--- src/rtl/game_ctrl.sv ---
// Game-flow controller: IDLE/PLAY/DYING/OVER sequencing, BCD score and high
// score, mover enable/reset and the player flash during the dying animation.
module game_ctrl #(
  parameter int unsigned DIE_FRAMES   = 90,
  parameter int unsigned FLASH_FRAMES = 8
) (
  input  logic        clk,
  input  logic        rst_n,
  input  logic        tick,
  input  logic        btn,
  input  logic        collision,
  input  logic        pass,
  output logic        game_en,
  output logic        obj_reset,
  output logic        game_over,
  output logic        flash,
  output logic [1:0]  state,
  output logic [15:0] score,
  output logic [15:0] hiscore
);

  typedef enum logic [1:0] {
    S_IDLE  = 2'b00,
    S_PLAY  = 2'b01,
    S_DYING = 2'b10,
    S_OVER  = 2'b11
  } state_t;

  localparam logic [7:0] DIE_INIT   = 8'(DIE_FRAMES);
  localparam logic [7:0] FLASH_INIT = 8'(FLASH_FRAMES);

  state_t      state_q, state_d;
  logic        btn_q, btn_d;
  logic        armed_q, armed_d;
  logic [15:0] score_q, score_d;
  logic [15:0] hiscore_q, hiscore_d;
  logic [7:0]  die_cnt_q, die_cnt_d;
  logic [7:0]  flash_cnt_q, flash_cnt_d;
  logic        flash_q, flash_d;
  logic        obj_reset_q, obj_reset_d;
  logic        game_en_q, game_en_d;
  logic        game_over_q, game_over_d;
  logic        btn_edge;

  // BCD increment with per-digit carry; 9999 saturates instead of wrapping.
  function automatic logic [15:0] bcd_inc(input logic [15:0] v);
    logic [15:0] r;
    logic        carry;
    r     = v;
    carry = 1'b1;
    if (v != 16'h9999) begin
      for (int i = 0; i < 4; i++) begin
        if (carry) begin
          if (r[i*4 +: 4] == 4'd9) begin
            r[i*4 +: 4] = 4'd0;
          end else begin
            r[i*4 +: 4] = r[i*4 +: 4] + 4'd1;
            carry       = 1'b0;
          end
        end
      end
    end
    return r;
  endfunction

  // A button already held when reset releases must be seen low once before
  // any rising edge counts, so armed only sets after a low sample.
  assign btn_edge = btn & ~btn_q & armed_q;

  // Next-state, score/timer updates and registered output values.
  always_comb begin
    state_d     = state_q;
    btn_d       = btn;
    armed_d     = armed_q | ~btn;
    score_d     = score_q;
    hiscore_d   = hiscore_q;
    die_cnt_d   = die_cnt_q;
    flash_cnt_d = flash_cnt_q;
    flash_d     = flash_q;
    obj_reset_d = 1'b0;
    case (state_q)
      S_IDLE: begin
        if (btn_edge) begin
          state_d     = S_PLAY;
          score_d     = 16'h0000;
          obj_reset_d = 1'b1;
        end
      end
      S_PLAY: begin
        if (collision && tick) begin
          state_d     = S_DYING;
          die_cnt_d   = DIE_INIT;
          flash_cnt_d = FLASH_INIT;
          flash_d     = 1'b0;
        end else if (pass) begin
          score_d = bcd_inc(score_q);
        end
      end
      S_DYING: begin
        if (tick) begin
          if (die_cnt_q <= 8'd1) begin
            state_d   = S_OVER;
            die_cnt_d = 8'd0;
            flash_d   = 1'b0;
            if (score_q > hiscore_q) begin
              hiscore_d = score_q;
            end
          end else begin
            die_cnt_d = die_cnt_q - 8'd1;
            if (flash_cnt_q <= 8'd1) begin
              flash_d     = ~flash_q;
              flash_cnt_d = FLASH_INIT;
            end else begin
              flash_cnt_d = flash_cnt_q - 8'd1;
            end
          end
        end
      end
      S_OVER: begin
        if (btn_edge) begin
          state_d     = S_IDLE;
          obj_reset_d = 1'b1;
        end
      end
      default: begin
        state_d = S_IDLE;
      end
    endcase
    game_en_d   = (state_d == S_PLAY);
    game_over_d = (state_d == S_OVER);
  end

  // State and datapath registers; reset drops everything including hiscore.
  always_ff @(posedge clk or negedge rst_n) begin
    if (!rst_n) begin
      state_q     <= S_IDLE;
      btn_q       <= 1'b0;
      armed_q     <= 1'b0;
      score_q     <= 16'h0000;
      hiscore_q   <= 16'h0000;
      die_cnt_q   <= 8'd0;
      flash_cnt_q <= 8'd0;
      flash_q     <= 1'b0;
      obj_reset_q <= 1'b0;
      game_en_q   <= 1'b0;
      game_over_q <= 1'b0;
    end else begin
      state_q     <= state_d;
      btn_q       <= btn_d;
      armed_q     <= armed_d;
      score_q     <= score_d;
      hiscore_q   <= hiscore_d;
      die_cnt_q   <= die_cnt_d;
      flash_cnt_q <= flash_cnt_d;
      flash_q     <= flash_d;
      obj_reset_q <= obj_reset_d;
      game_en_q   <= game_en_d;
      game_over_q <= game_over_d;
    end
  end

  assign state     = state_q;
  assign score     = score_q;
  assign hiscore   = hiscore_q;
  assign flash     = flash_q;
  assign obj_reset = obj_reset_q;
  assign game_en   = game_en_q;
  assign game_over = game_over_q;

endmodule

--- config.mk ---
export PLATFORM = ihp-sg13g2
export DESIGN_NAME = game_ctrl
export DESIGN_NICKNAME = d
export VERILOG_FILES = /design/src/rtl/game_ctrl.sv
export SDC_FILE = /design/constraint.sdc
export NUM_CORES = 1
export LEC_CHECK = 0
export BUFFER_PORTS_ARGS = -buffer_cell sg13g2_buf_2
export CORE_ASPECT_RATIO = 0.6
export CORE_MARGIN = 35
export CORE_UTILIZATION = 49
export CTS_CLUSTER_DIAMETER = 200
export DETAILED_ROUTE_END_ITERATION = 8
export PLACE_DENSITY_LB_ADDON = 0.15
export SLEW_MARGIN = 0
export SYNTH_ARGS = -nofsm -noshare
export SYNTH_HDL_FRONTEND = slang
export SYNTH_SLANG_ARGS = --single-unit
--- constraint.sdc ---
create_clock -name clk -period 1.65 [get_ports clk]
set_input_delay 0.33 -clock clk [delete_from_list [all_inputs] [get_ports clk]]
set_output_delay 0.33 -clock clk [all_outputs]
set_load 0.01 [all_outputs]
# After elaboration in Yosys (flattened, before gate mapping)

Index checks and enable logic that the tools add are counted.

Register bits after elaboration: 56
Bits of input ports: 6
Output and inout port bits: 38

Add/subtract/negate cells: 6
Order comparisons: 3
Equal/unequal tests: 21
Mux-type cells: 51
Bitwise operators: 6
Reduce and logical (&&, ||, !) cells: 13

Operators with widths:

| kind                                                                              | number |
|---|---|
| 16-bit two-way mux                                                                | 4 |
| 8-bit two-way mux                                                                 | 7 |
| 16-bit one-hot mux with 2 select lines                                            | 1 |
| 8-bit one-hot mux with 2 select lines                                             | 2 |
| 4-bit two-way mux                                                                 | 7 |
| 1-bit two-way mux                                                                 | 23 |
| 2-bit inequality test (second input constant)                                     | 10 |
| 6-bit AND reduction                                                               | 3 |
| 4-bit by 1-bit adder with 4-bit output (second input constant)                    | 4 |
| 4-bit == test (second input constant)                                             | 4 |
| 16-bit greater-than comparator                                                    | 1 |
| 8-bit by 1-bit less-or-equal comparator with 1-bit output (second input constant) | 2 |
| 16-bit inequality test (second input constant)                                    | 1 |
| 8-bit by 1-bit subtractor with 8-bit output (second input constant)               | 2 |
| 4-bit AND reduction                                                               | 3 |
| 2-bit two-way mux                                                                 | 5 |
| 2-bit one-hot mux with 4 select lines                                             | 1 |
| 2-bit == test (second input constant)                                             | 3 |
| 5-bit AND reduction                                                               | 1 |
| 2-bit by 1-bit == test with 1-bit output (second input constant)                  | 2 |
| 2-bit nonzero test                                                                | 2 |
| 3-bit inequality test (second input constant)                                     | 1 |
| 1-bit NOT                                                                         | 3 |
| 3-bit AND reduction                                                               | 1 |
| 6 further kinds                                                                   | 7 |

# Longest topological paths before layout

Gate-level depths: netlist of the first run.

Depth after elaboration: 21
Gate-level depth with buffers: 10
Gate-level depth less buffers: 8

# Worst setup path after synthesis of the first run

Ideal clock, no wire load.

Kind: register to register
Start point: register score_q[10] (netlist: score[10])
End point: register hiscore_q[14] (netlist: hiscore[14])
Setup time: 0.123 ns
Data arrival time: 1.285 ns
Path slack: 0.242 ns
Cell stages (with the launch flop): 10
Buffers on the path: 2
Period minus slack after synthesis: 1.408 ns
Path through: dfrbpq_1 xnor2_1 and3_1 a22oi_1 nor2_1 nor3_2 a221oi_1 buf_4 buf_16 mux2_1

Cells in the longest elaborated chain, start to end: 2

Ends and longest elaborated chain:

| what                           | line | text |
|---|---|---|
| start, declared                | 35   | `logic [15:0] score_q, score_d;` |
| start signal, assigned         | 151  | `score_q <= score_d;` |
| 16-bit greater-than comparator | 105  | `if (score_q > hiscore_q) begin` |
| 4-bit AND reduction (no line)  | n/a  |  |
| end signal, assigned           | 152  | `hiscore_q <= hiscore_d;` |
| end, declared                  | 36   | `logic [15:0] hiscore_q, hiscore_d;` |

Every way passes these cells.
A chain may end at the register's enable or synchronous reset.

# Worst setup path after layout of the first run

Start point: register hiscore_q[12] (netlist: hiscore[12])
End point: register hiscore_q[4] (netlist: hiscore[4])

Cells in the longest elaborated chain, start to end: 2

Ends and longest elaborated chain:

| what                           | line |
|---|---|
| 16-bit greater-than comparator | 105 |
| 4-bit AND reduction (no line)  | n/a |

Every way passes these cells.

==> results.json, run 1 <==
{
  "fmax_mhz": 661,
  "hp-start": "btn",
  "grt_start_max_net_pins": 9,
  "r2r_start": "hiscore[12]$_DFFE_PN0P_",
  "fin_util_pct": 58.5,
  "clock_latency_ns": 0.17,
  "layout.nets": 433,
  "die_w_um": 209,
  "postCtsHoldBufs": 0,
  "worstMarginPinSlew_ns": 0.302,
  "tritoncts": "built",
  "cts_buffer_depth": 2,
  "well_tap_count": 0,
  "reg2reg_to": "hiscore[4]$_DFFE_PN0P_",
  "grt_pass1_wl_mm": 17.8,
  "htreeDepth": 3,
  "setup_viol": 0,
  "seq_area_frac_synth_pct": 48.3,
  "leakage_nw": 314,
  "path_class": "reg2reg",
  "die_h_um": 153,
  "path_clk_slew_ns": 0.03,
  "place_area_mm2": 0.00620,
  "finalHoldViolCount": 0,
  "drt_iter0_markers": 116,
  "fin_skew_ns": 0.00255,
  "num_vias": 2619,
  "cts_num_sinks": 56,
  "drv_slew": 0,
  "post-route-period-util_pct": 91.7,
  "synthesis.nets": 346,
  "critPathRequiredTime_ns": 1.70,
  "cts_buffers": 9,
  "drc_errors": 0,
  "critical_path_arrival_ns": 1.57,
  "rows": 21,
  "wirelength_mm": 11.2,
  "area_delta_synth_final_pct": 13.5,
  "ys_seq_elements": 56,
  "status": "complete, no violations",
  "syn_area_per_cell_um2": 16.7,
  "root_buffer": "buf_8",
  "synth_area_leaders": "dfrbpq_1, o21ai_1, mux2_1, xnor2_1, nor2_1",
  "die_area_mm2": 0.0321,
  "gp_congestion": 0.509,
  "rsz0062_at_grt": "no",
  "track_usage_pct": 4.67,
  "portBuffers": 43,
  "syn_area_mm2": 0.00568,
  "ioPinCount": 44,
  "ys_warn_count": 1,
  "setup-tns-final_ns": 0,
  "maxCapViolations": 0,
  "rrSetupSlack_ns": 0.14,
  "ant_nets": 0,
  "postLayoutCellArea_mm2": 0.00645,
  "first_pass_iters": 4,
  "p_per_area_mw_per_mm2": 609,
  "synth.most_common_cell": "dfrbpq_1",
  "whs_path_depth": 1,
  "cp_max_fo": 7,
  "yosysTopAreaCell": "dfrbpq_1",
  "critPathLaunchType": "flip-flop",
  "min_to": "btn_q$_DFF_PN0_",
  "coreArea_mm2": 0.0110,
  "worst_setup_path_end_kind": "flip-flop",
  "start_util_pct": 51.6,
  "ys_top_cells_by_count": "dfrbpq_1, o21ai_1, nor2_1, nand2_1, inv_1",
  "ys_types": 36,
  "ff2ff_path_depth": 8,
  "cp-startpoint": "hiscore[12]$_DFFE_PN0P_",
  "wire_per_inst_um": 26.3,
  "drv_fanout": 0,
  "max_slew_margin_pct": 87.9,
  "vias_per_cell": 6.16,
  "netlist_instances": 340,
  "peakVddDrop_mv": 9.19,
  "grt-ovfl-total": 0,
  "dp_hpwl_mm": 9.22,
  "worstHoldPathType": "in2reg",
  "yosys.area.top_type_share_pct": 48.3,
  "synthFlopType": "dfrbpq_1",
  "finalCriticalPeriod_ns": 1.51,
  "drive_gt1_share_pct": 16.0,
  "grt_pass1_vias": 2837,
  "antennaDiodeCount": 0,
  "antenna_found_initial": 0
}
## worst max-delay path, stage by stage, from the launching register on
cell and delay, ns:
dfrbpq_1 0.20, nand2b_1 0.11, o21ai_1 0.11, a22oi_1 0.08, o21ai_1 0.22, nor3_2 0.09
a221oi_1 0.21, buf_2 0.19, mux2_1 0.18
## layer usage
| layer | track usage, % | up-vias | routed length [µm] |
|---|---|---|---|
| Metal5 | 0 | - | 0 |
| Metal4 | 0 | 0 | 135 |
| Metal3 | 8.48 | 32 | 5420 |
| Metal2 | 10.4 | 1193 | 5620 |
| Metal1 | - | 1394 | - |
## worst max-delay path by stage
| stage | slack [ns] | to | cells past startpoint |
|---|---|---|---|
| global route | 0.006 | hiscore[14]$_DFFE_PN0P_ | 8 |
| floorplan | 0.24 | hiscore[14]$_DFFE_PN0P_ | 9 |
| global placement | 0.13 | hiscore[2]$_DFFE_PN0P_ | 6 |
| CTS | 0.06 | hiscore[4]$_DFFE_PN0P_ | 6 |
| finish | 0.14 | hiscore[4]$_DFFE_PN0P_ | 8 |
| detailed placement | 0.07 | hiscore[4]$_DFFE_PN0P_ | 6 |
## cells by family after synthesis
logic type / after synthesis / share of synthesized area [%]
compound gates: 71 / 12.6
simple gates: 147 / 23.5
flops: 56 / 48.3
buf+inv: 28 / 4.73
xor+xnor: 21 / 5.37
mux: 17 / 5.43
## layout make-up
cell class / instances / area, µm²
fill: 618 / 4570
sequential: 56 / 2740
multi-input combinational: 256 / 2680
timing repair buffer: 82 / 684
clock buffer: 9 / 212
inverter: 22 / 123
## registers in the layout, summed over array words and instances (netlist names)
register and flops:
flash 1, die_cnt_q 8, state 2, flash_cnt_q 8, hiscore 16, btn_q 1, game_over 1, armed_q 1
score 16, obj_reset 1, game_en 1
## placed cells by master, fill, tap and decap left out, drive strengths merged
| cell | Yosys | layout |
|---|---|---|
| xnor2 | 17 | 17 |
| or3 | 1 | 1 |
| xor2 | 4 | 4 |
| nand3 | 11 | 11 |
| and3 | 4 | 4 |
| dfrbpq | 56 | 56 |
| nand4 | 4 | 4 |
| o21ai | 36 | 36 |
| a21oi | 14 | 14 |
| nand2b | 19 | 19 |
| or2 | 4 | 4 |
| and2 | 8 | 8 |
| nor2 | 30 | 30 |
| nor3 | 18 | 18 |
| mux2 | 17 | 17 |
| nor4 | 7 | 7 |
| nand2 | 26 | 26 |
| nand3b | 3 | 3 |
| a21o | 13 | 13 |
| or4 | 2 | 2 |
| inv | 22 | 22 |
| and4 | 1 | 1 |
| a22oi | 6 | 6 |
| buf | 6 | 91 |
| a221oi | 2 | 2 |
| nor2b | 9 | 9 |
## metrics by stage
step	power (mW)	hold WS (ns)	worst slack [ns]	std cells
after CTS	3.95	0.246	0.0618	424
after detailed placement	3.24	0.274	0.0692	415
after floorplan	2.92	0.254	0.242	340
after global placement	3.22	0.272	0.131	415
after global routing	4.14	0.243	0.00613	425
final	3.93	0.260	0.137	425
## power by group
part	internal (mW)	total [mW]	switching, mW
clock network	0.401	0.703	0.301
registers	2.15	2.30	0.149
logic	0.366	0.923	0.558
## timing repair
item / in CTS / in global routing
endpoints found under the hold margin: 0 / 0
resized for setup: 0 / 4
setup buffers: 0 / 1
setup endpoints to repair: 0 / 17
Power figures use the tool's default switching activity.
==> run 2: changes to the inputs <==
--- a/config.mk
+++ b/config.mk
@@ -6,9 +6,11 @@
 export NUM_CORES = 1
 export LEC_CHECK = 0
 export BUFFER_PORTS_ARGS = -buffer_cell sg13g2_buf_2
+export CELL_PAD_IN_SITES_DETAIL_PLACEMENT = 1
+export CELL_PAD_IN_SITES_GLOBAL_PLACEMENT = 1
 export CORE_ASPECT_RATIO = 0.6
 export CORE_MARGIN = 35
-export CORE_UTILIZATION = 49
+export CORE_UTILIZATION = 47
 export CTS_CLUSTER_DIAMETER = 200
 export DETAILED_ROUTE_END_ITERATION = 8
 export PLACE_DENSITY_LB_ADDON = 0.15
==> results.json, run 2 (synthesis results as in run 1) <==
{
  "wl_metal3_mm": 6.23,
  "die_area_mm2": 0.0329,
  "cp_max_fo": 8,
  "grt_pass1_wl_mm": 18.6,
  "wire_per_inst_um": 29.0,
  "track_usage_pct": 4.91,
  "finalCriticalPeriod_ns": 1.56,
  "htreeDepth": 3,
  "portBuffers": 43,
  "antennaDiodeCount": 0,
  "critPathRequiredTime_ns": 1.71,
  "fin_util_pct": 57.0,
  "worstMarginPinSlew_ns": 0.315,
  "postLayoutCellArea_mm2": 0.00640,
  "dp_hpwl_mm": 9.85,
  "grt_start_max_net_pins": 9,
  "area_delta_synth_final_pct": 12.7,
  "setup_viol": 0,
  "worstHoldPathType": "in2reg",
  "status": "complete, no violations",
  "n_fill_cell": 733,
  "rsz0062_at_grt": "no",
  "die_h_um": 155,
  "drv_slew": 0,
  "worst_setup_path_end_kind": "flip-flop",
  "antenna_found_initial": 0,
  "root_buffer": "buf_8",
  "setup-tns-final_ns": 0,
  "whs_ns": 0.254,
  "final_common_cell": "dfrbpq_1",
  "critPathLaunchType": "flip-flop",
  "path_clk_slew_ns": 0.03,
  "rows": 21,
  "total_power_mw": 3.97,
  "layout.nets": 427,
  "critical_path_arrival_ns": 1.62,
  "cpPeakStageDelay_ns": 0.28,
  "max_slew_margin_pct": 87.4,
  "cts_num_sinks": 56,
  "first_pass_iters": 4,
  "ant_nets": 0,
  "tritoncts": "built",
  "drt-metal2-wl_mm": 5.87,
  "finalHoldViolCount": 0,
  "clock_latency_ns": 0.18,
  "leakage_nw": 296,
  "gp_congestion": 0.503,
  "start_util_pct": 50.5,
  "maxCapViolations": 0,
  "cts_buffers": 9,
  "die_w_um": 212,
  "place_area_mm2": 0.00615,
  "path_class": "reg2reg",
  "well_tap_count": 0,
  "ioPinCount": 44,
  "vias_per_cell": 6.34,
  "drv_fanout": 0,
  "peakVddDrop_mv": 5.95,
  "p_per_area_mw_per_mm2": 620,
  "num_vias": 2656,
  "fin_skew_ns": 0.00350,
  "postCtsHoldBufs": 0,
  "cts_buffer_depth": 2,
  "coreArea_mm2": 0.0112,
  "wirelength_mm": 12.2,
  "cp_slowest_cell": "dfrbpq_1",
  "drc_errors": 0,
  "grt-ovfl-total": 0,
  "drive_gt1_share_pct": 16.7,
  "post-route-period-util_pct": 94.4,
  "wl_metal4_um": 58,
  "drt_iter0_markers": 180,
  "crit_chain": "nor2b_1, and4_1, a21oi_1, o21ai_1, nand4_1, xor2_1, nor2_1",
  "final_cell_mix": "dfrbpq_1, buf_2, o21ai_1",
  "grt_pass1_vias": 2884,
  "fmax_mhz": 642
}
-- run 2: cell count changes in the layout (fill, tap and decap cells not counted) --
cell and change:
nor2_2 -1, buf_1 -8, nor2_1 +1, buf_2 +2, dfrbpq_2 +1, dfrbpq_1 -1
-- run 2: final timing paths --
kind	from	to	slack, ns	depth (start not counted)
hold reg to reg	flash_cnt_q[7]$_DFFE_PN0P_	flash_cnt_q[7]$_DFFE_PN0P_	0.28	1
max in group asynchronous	rst_n	die_cnt_q[4]$_DFFE_PN0P_	0.79	3
setup reg to reg	score[0]$_DFFE_PN0P_	score[15]$_DFFE_PN0P_	0.09	7
min in group asynchronous	rst_n	hiscore[15]$_DFFE_PN0P_	0.37	1
hold / removal	btn	btn_q$_DFF_PN0_	0.25	1
setup / recovery	score[0]$_DFFE_PN0P_	score[15]$_DFFE_PN0P_	0.09	7
-- run 2: report_power, final --
part	internal, mW	switching (mW)
registers	2.15	0.169
logic	0.360	0.568
clock network	0.402	0.320
total	2.91	1.06
-- run 2: repair_timing --
action | CTS | global route
setup buffers | 0 | 3
hold endpoints to repair | 0 | 0
gates cloned | 0 | 0
endpoints found under the setup margin | 5 | 17
pin swaps | 0 | 4
gates resized for setup | 1 | 3
-- run 2: critical path: cells and delay by family (launching register included) --
| family | cells | cell delay, ns |
|---|---|---|
| AO/OA/AOI/OAI | 2 | 0.33 |
| flip-flops | 1 | 0.28 |
| XOR/XNOR | 1 | 0.13 |
| AND/OR/NAND/NOR | 4 | 0.72 |
-- run 2: through the flow --
step	worst slack, ns	instances
global route	0.00358	419
detailed placement	0.0267	407
global placement	0.0999	407
CTS	0.00726	416
finish	0.0919	419
floorplan	0.242	340
-- run 2: routing by layer --
layer   part of all wire, %  GRT usage (%)
Metal5                    0              0
Metal4                 0.48         0.0659
Metal2                   48           10.7
Metal3                   51           9.04
-- run 2: layout make-up --
class	count	area (µm²)	share of cell area, %
clock buffers	9	212	3.31
repair buffers	76	644	10.1
inverters	22	123	1.93
multi-input cells	256	2680	41.8
flip-flops and latches	56	2750	42.9
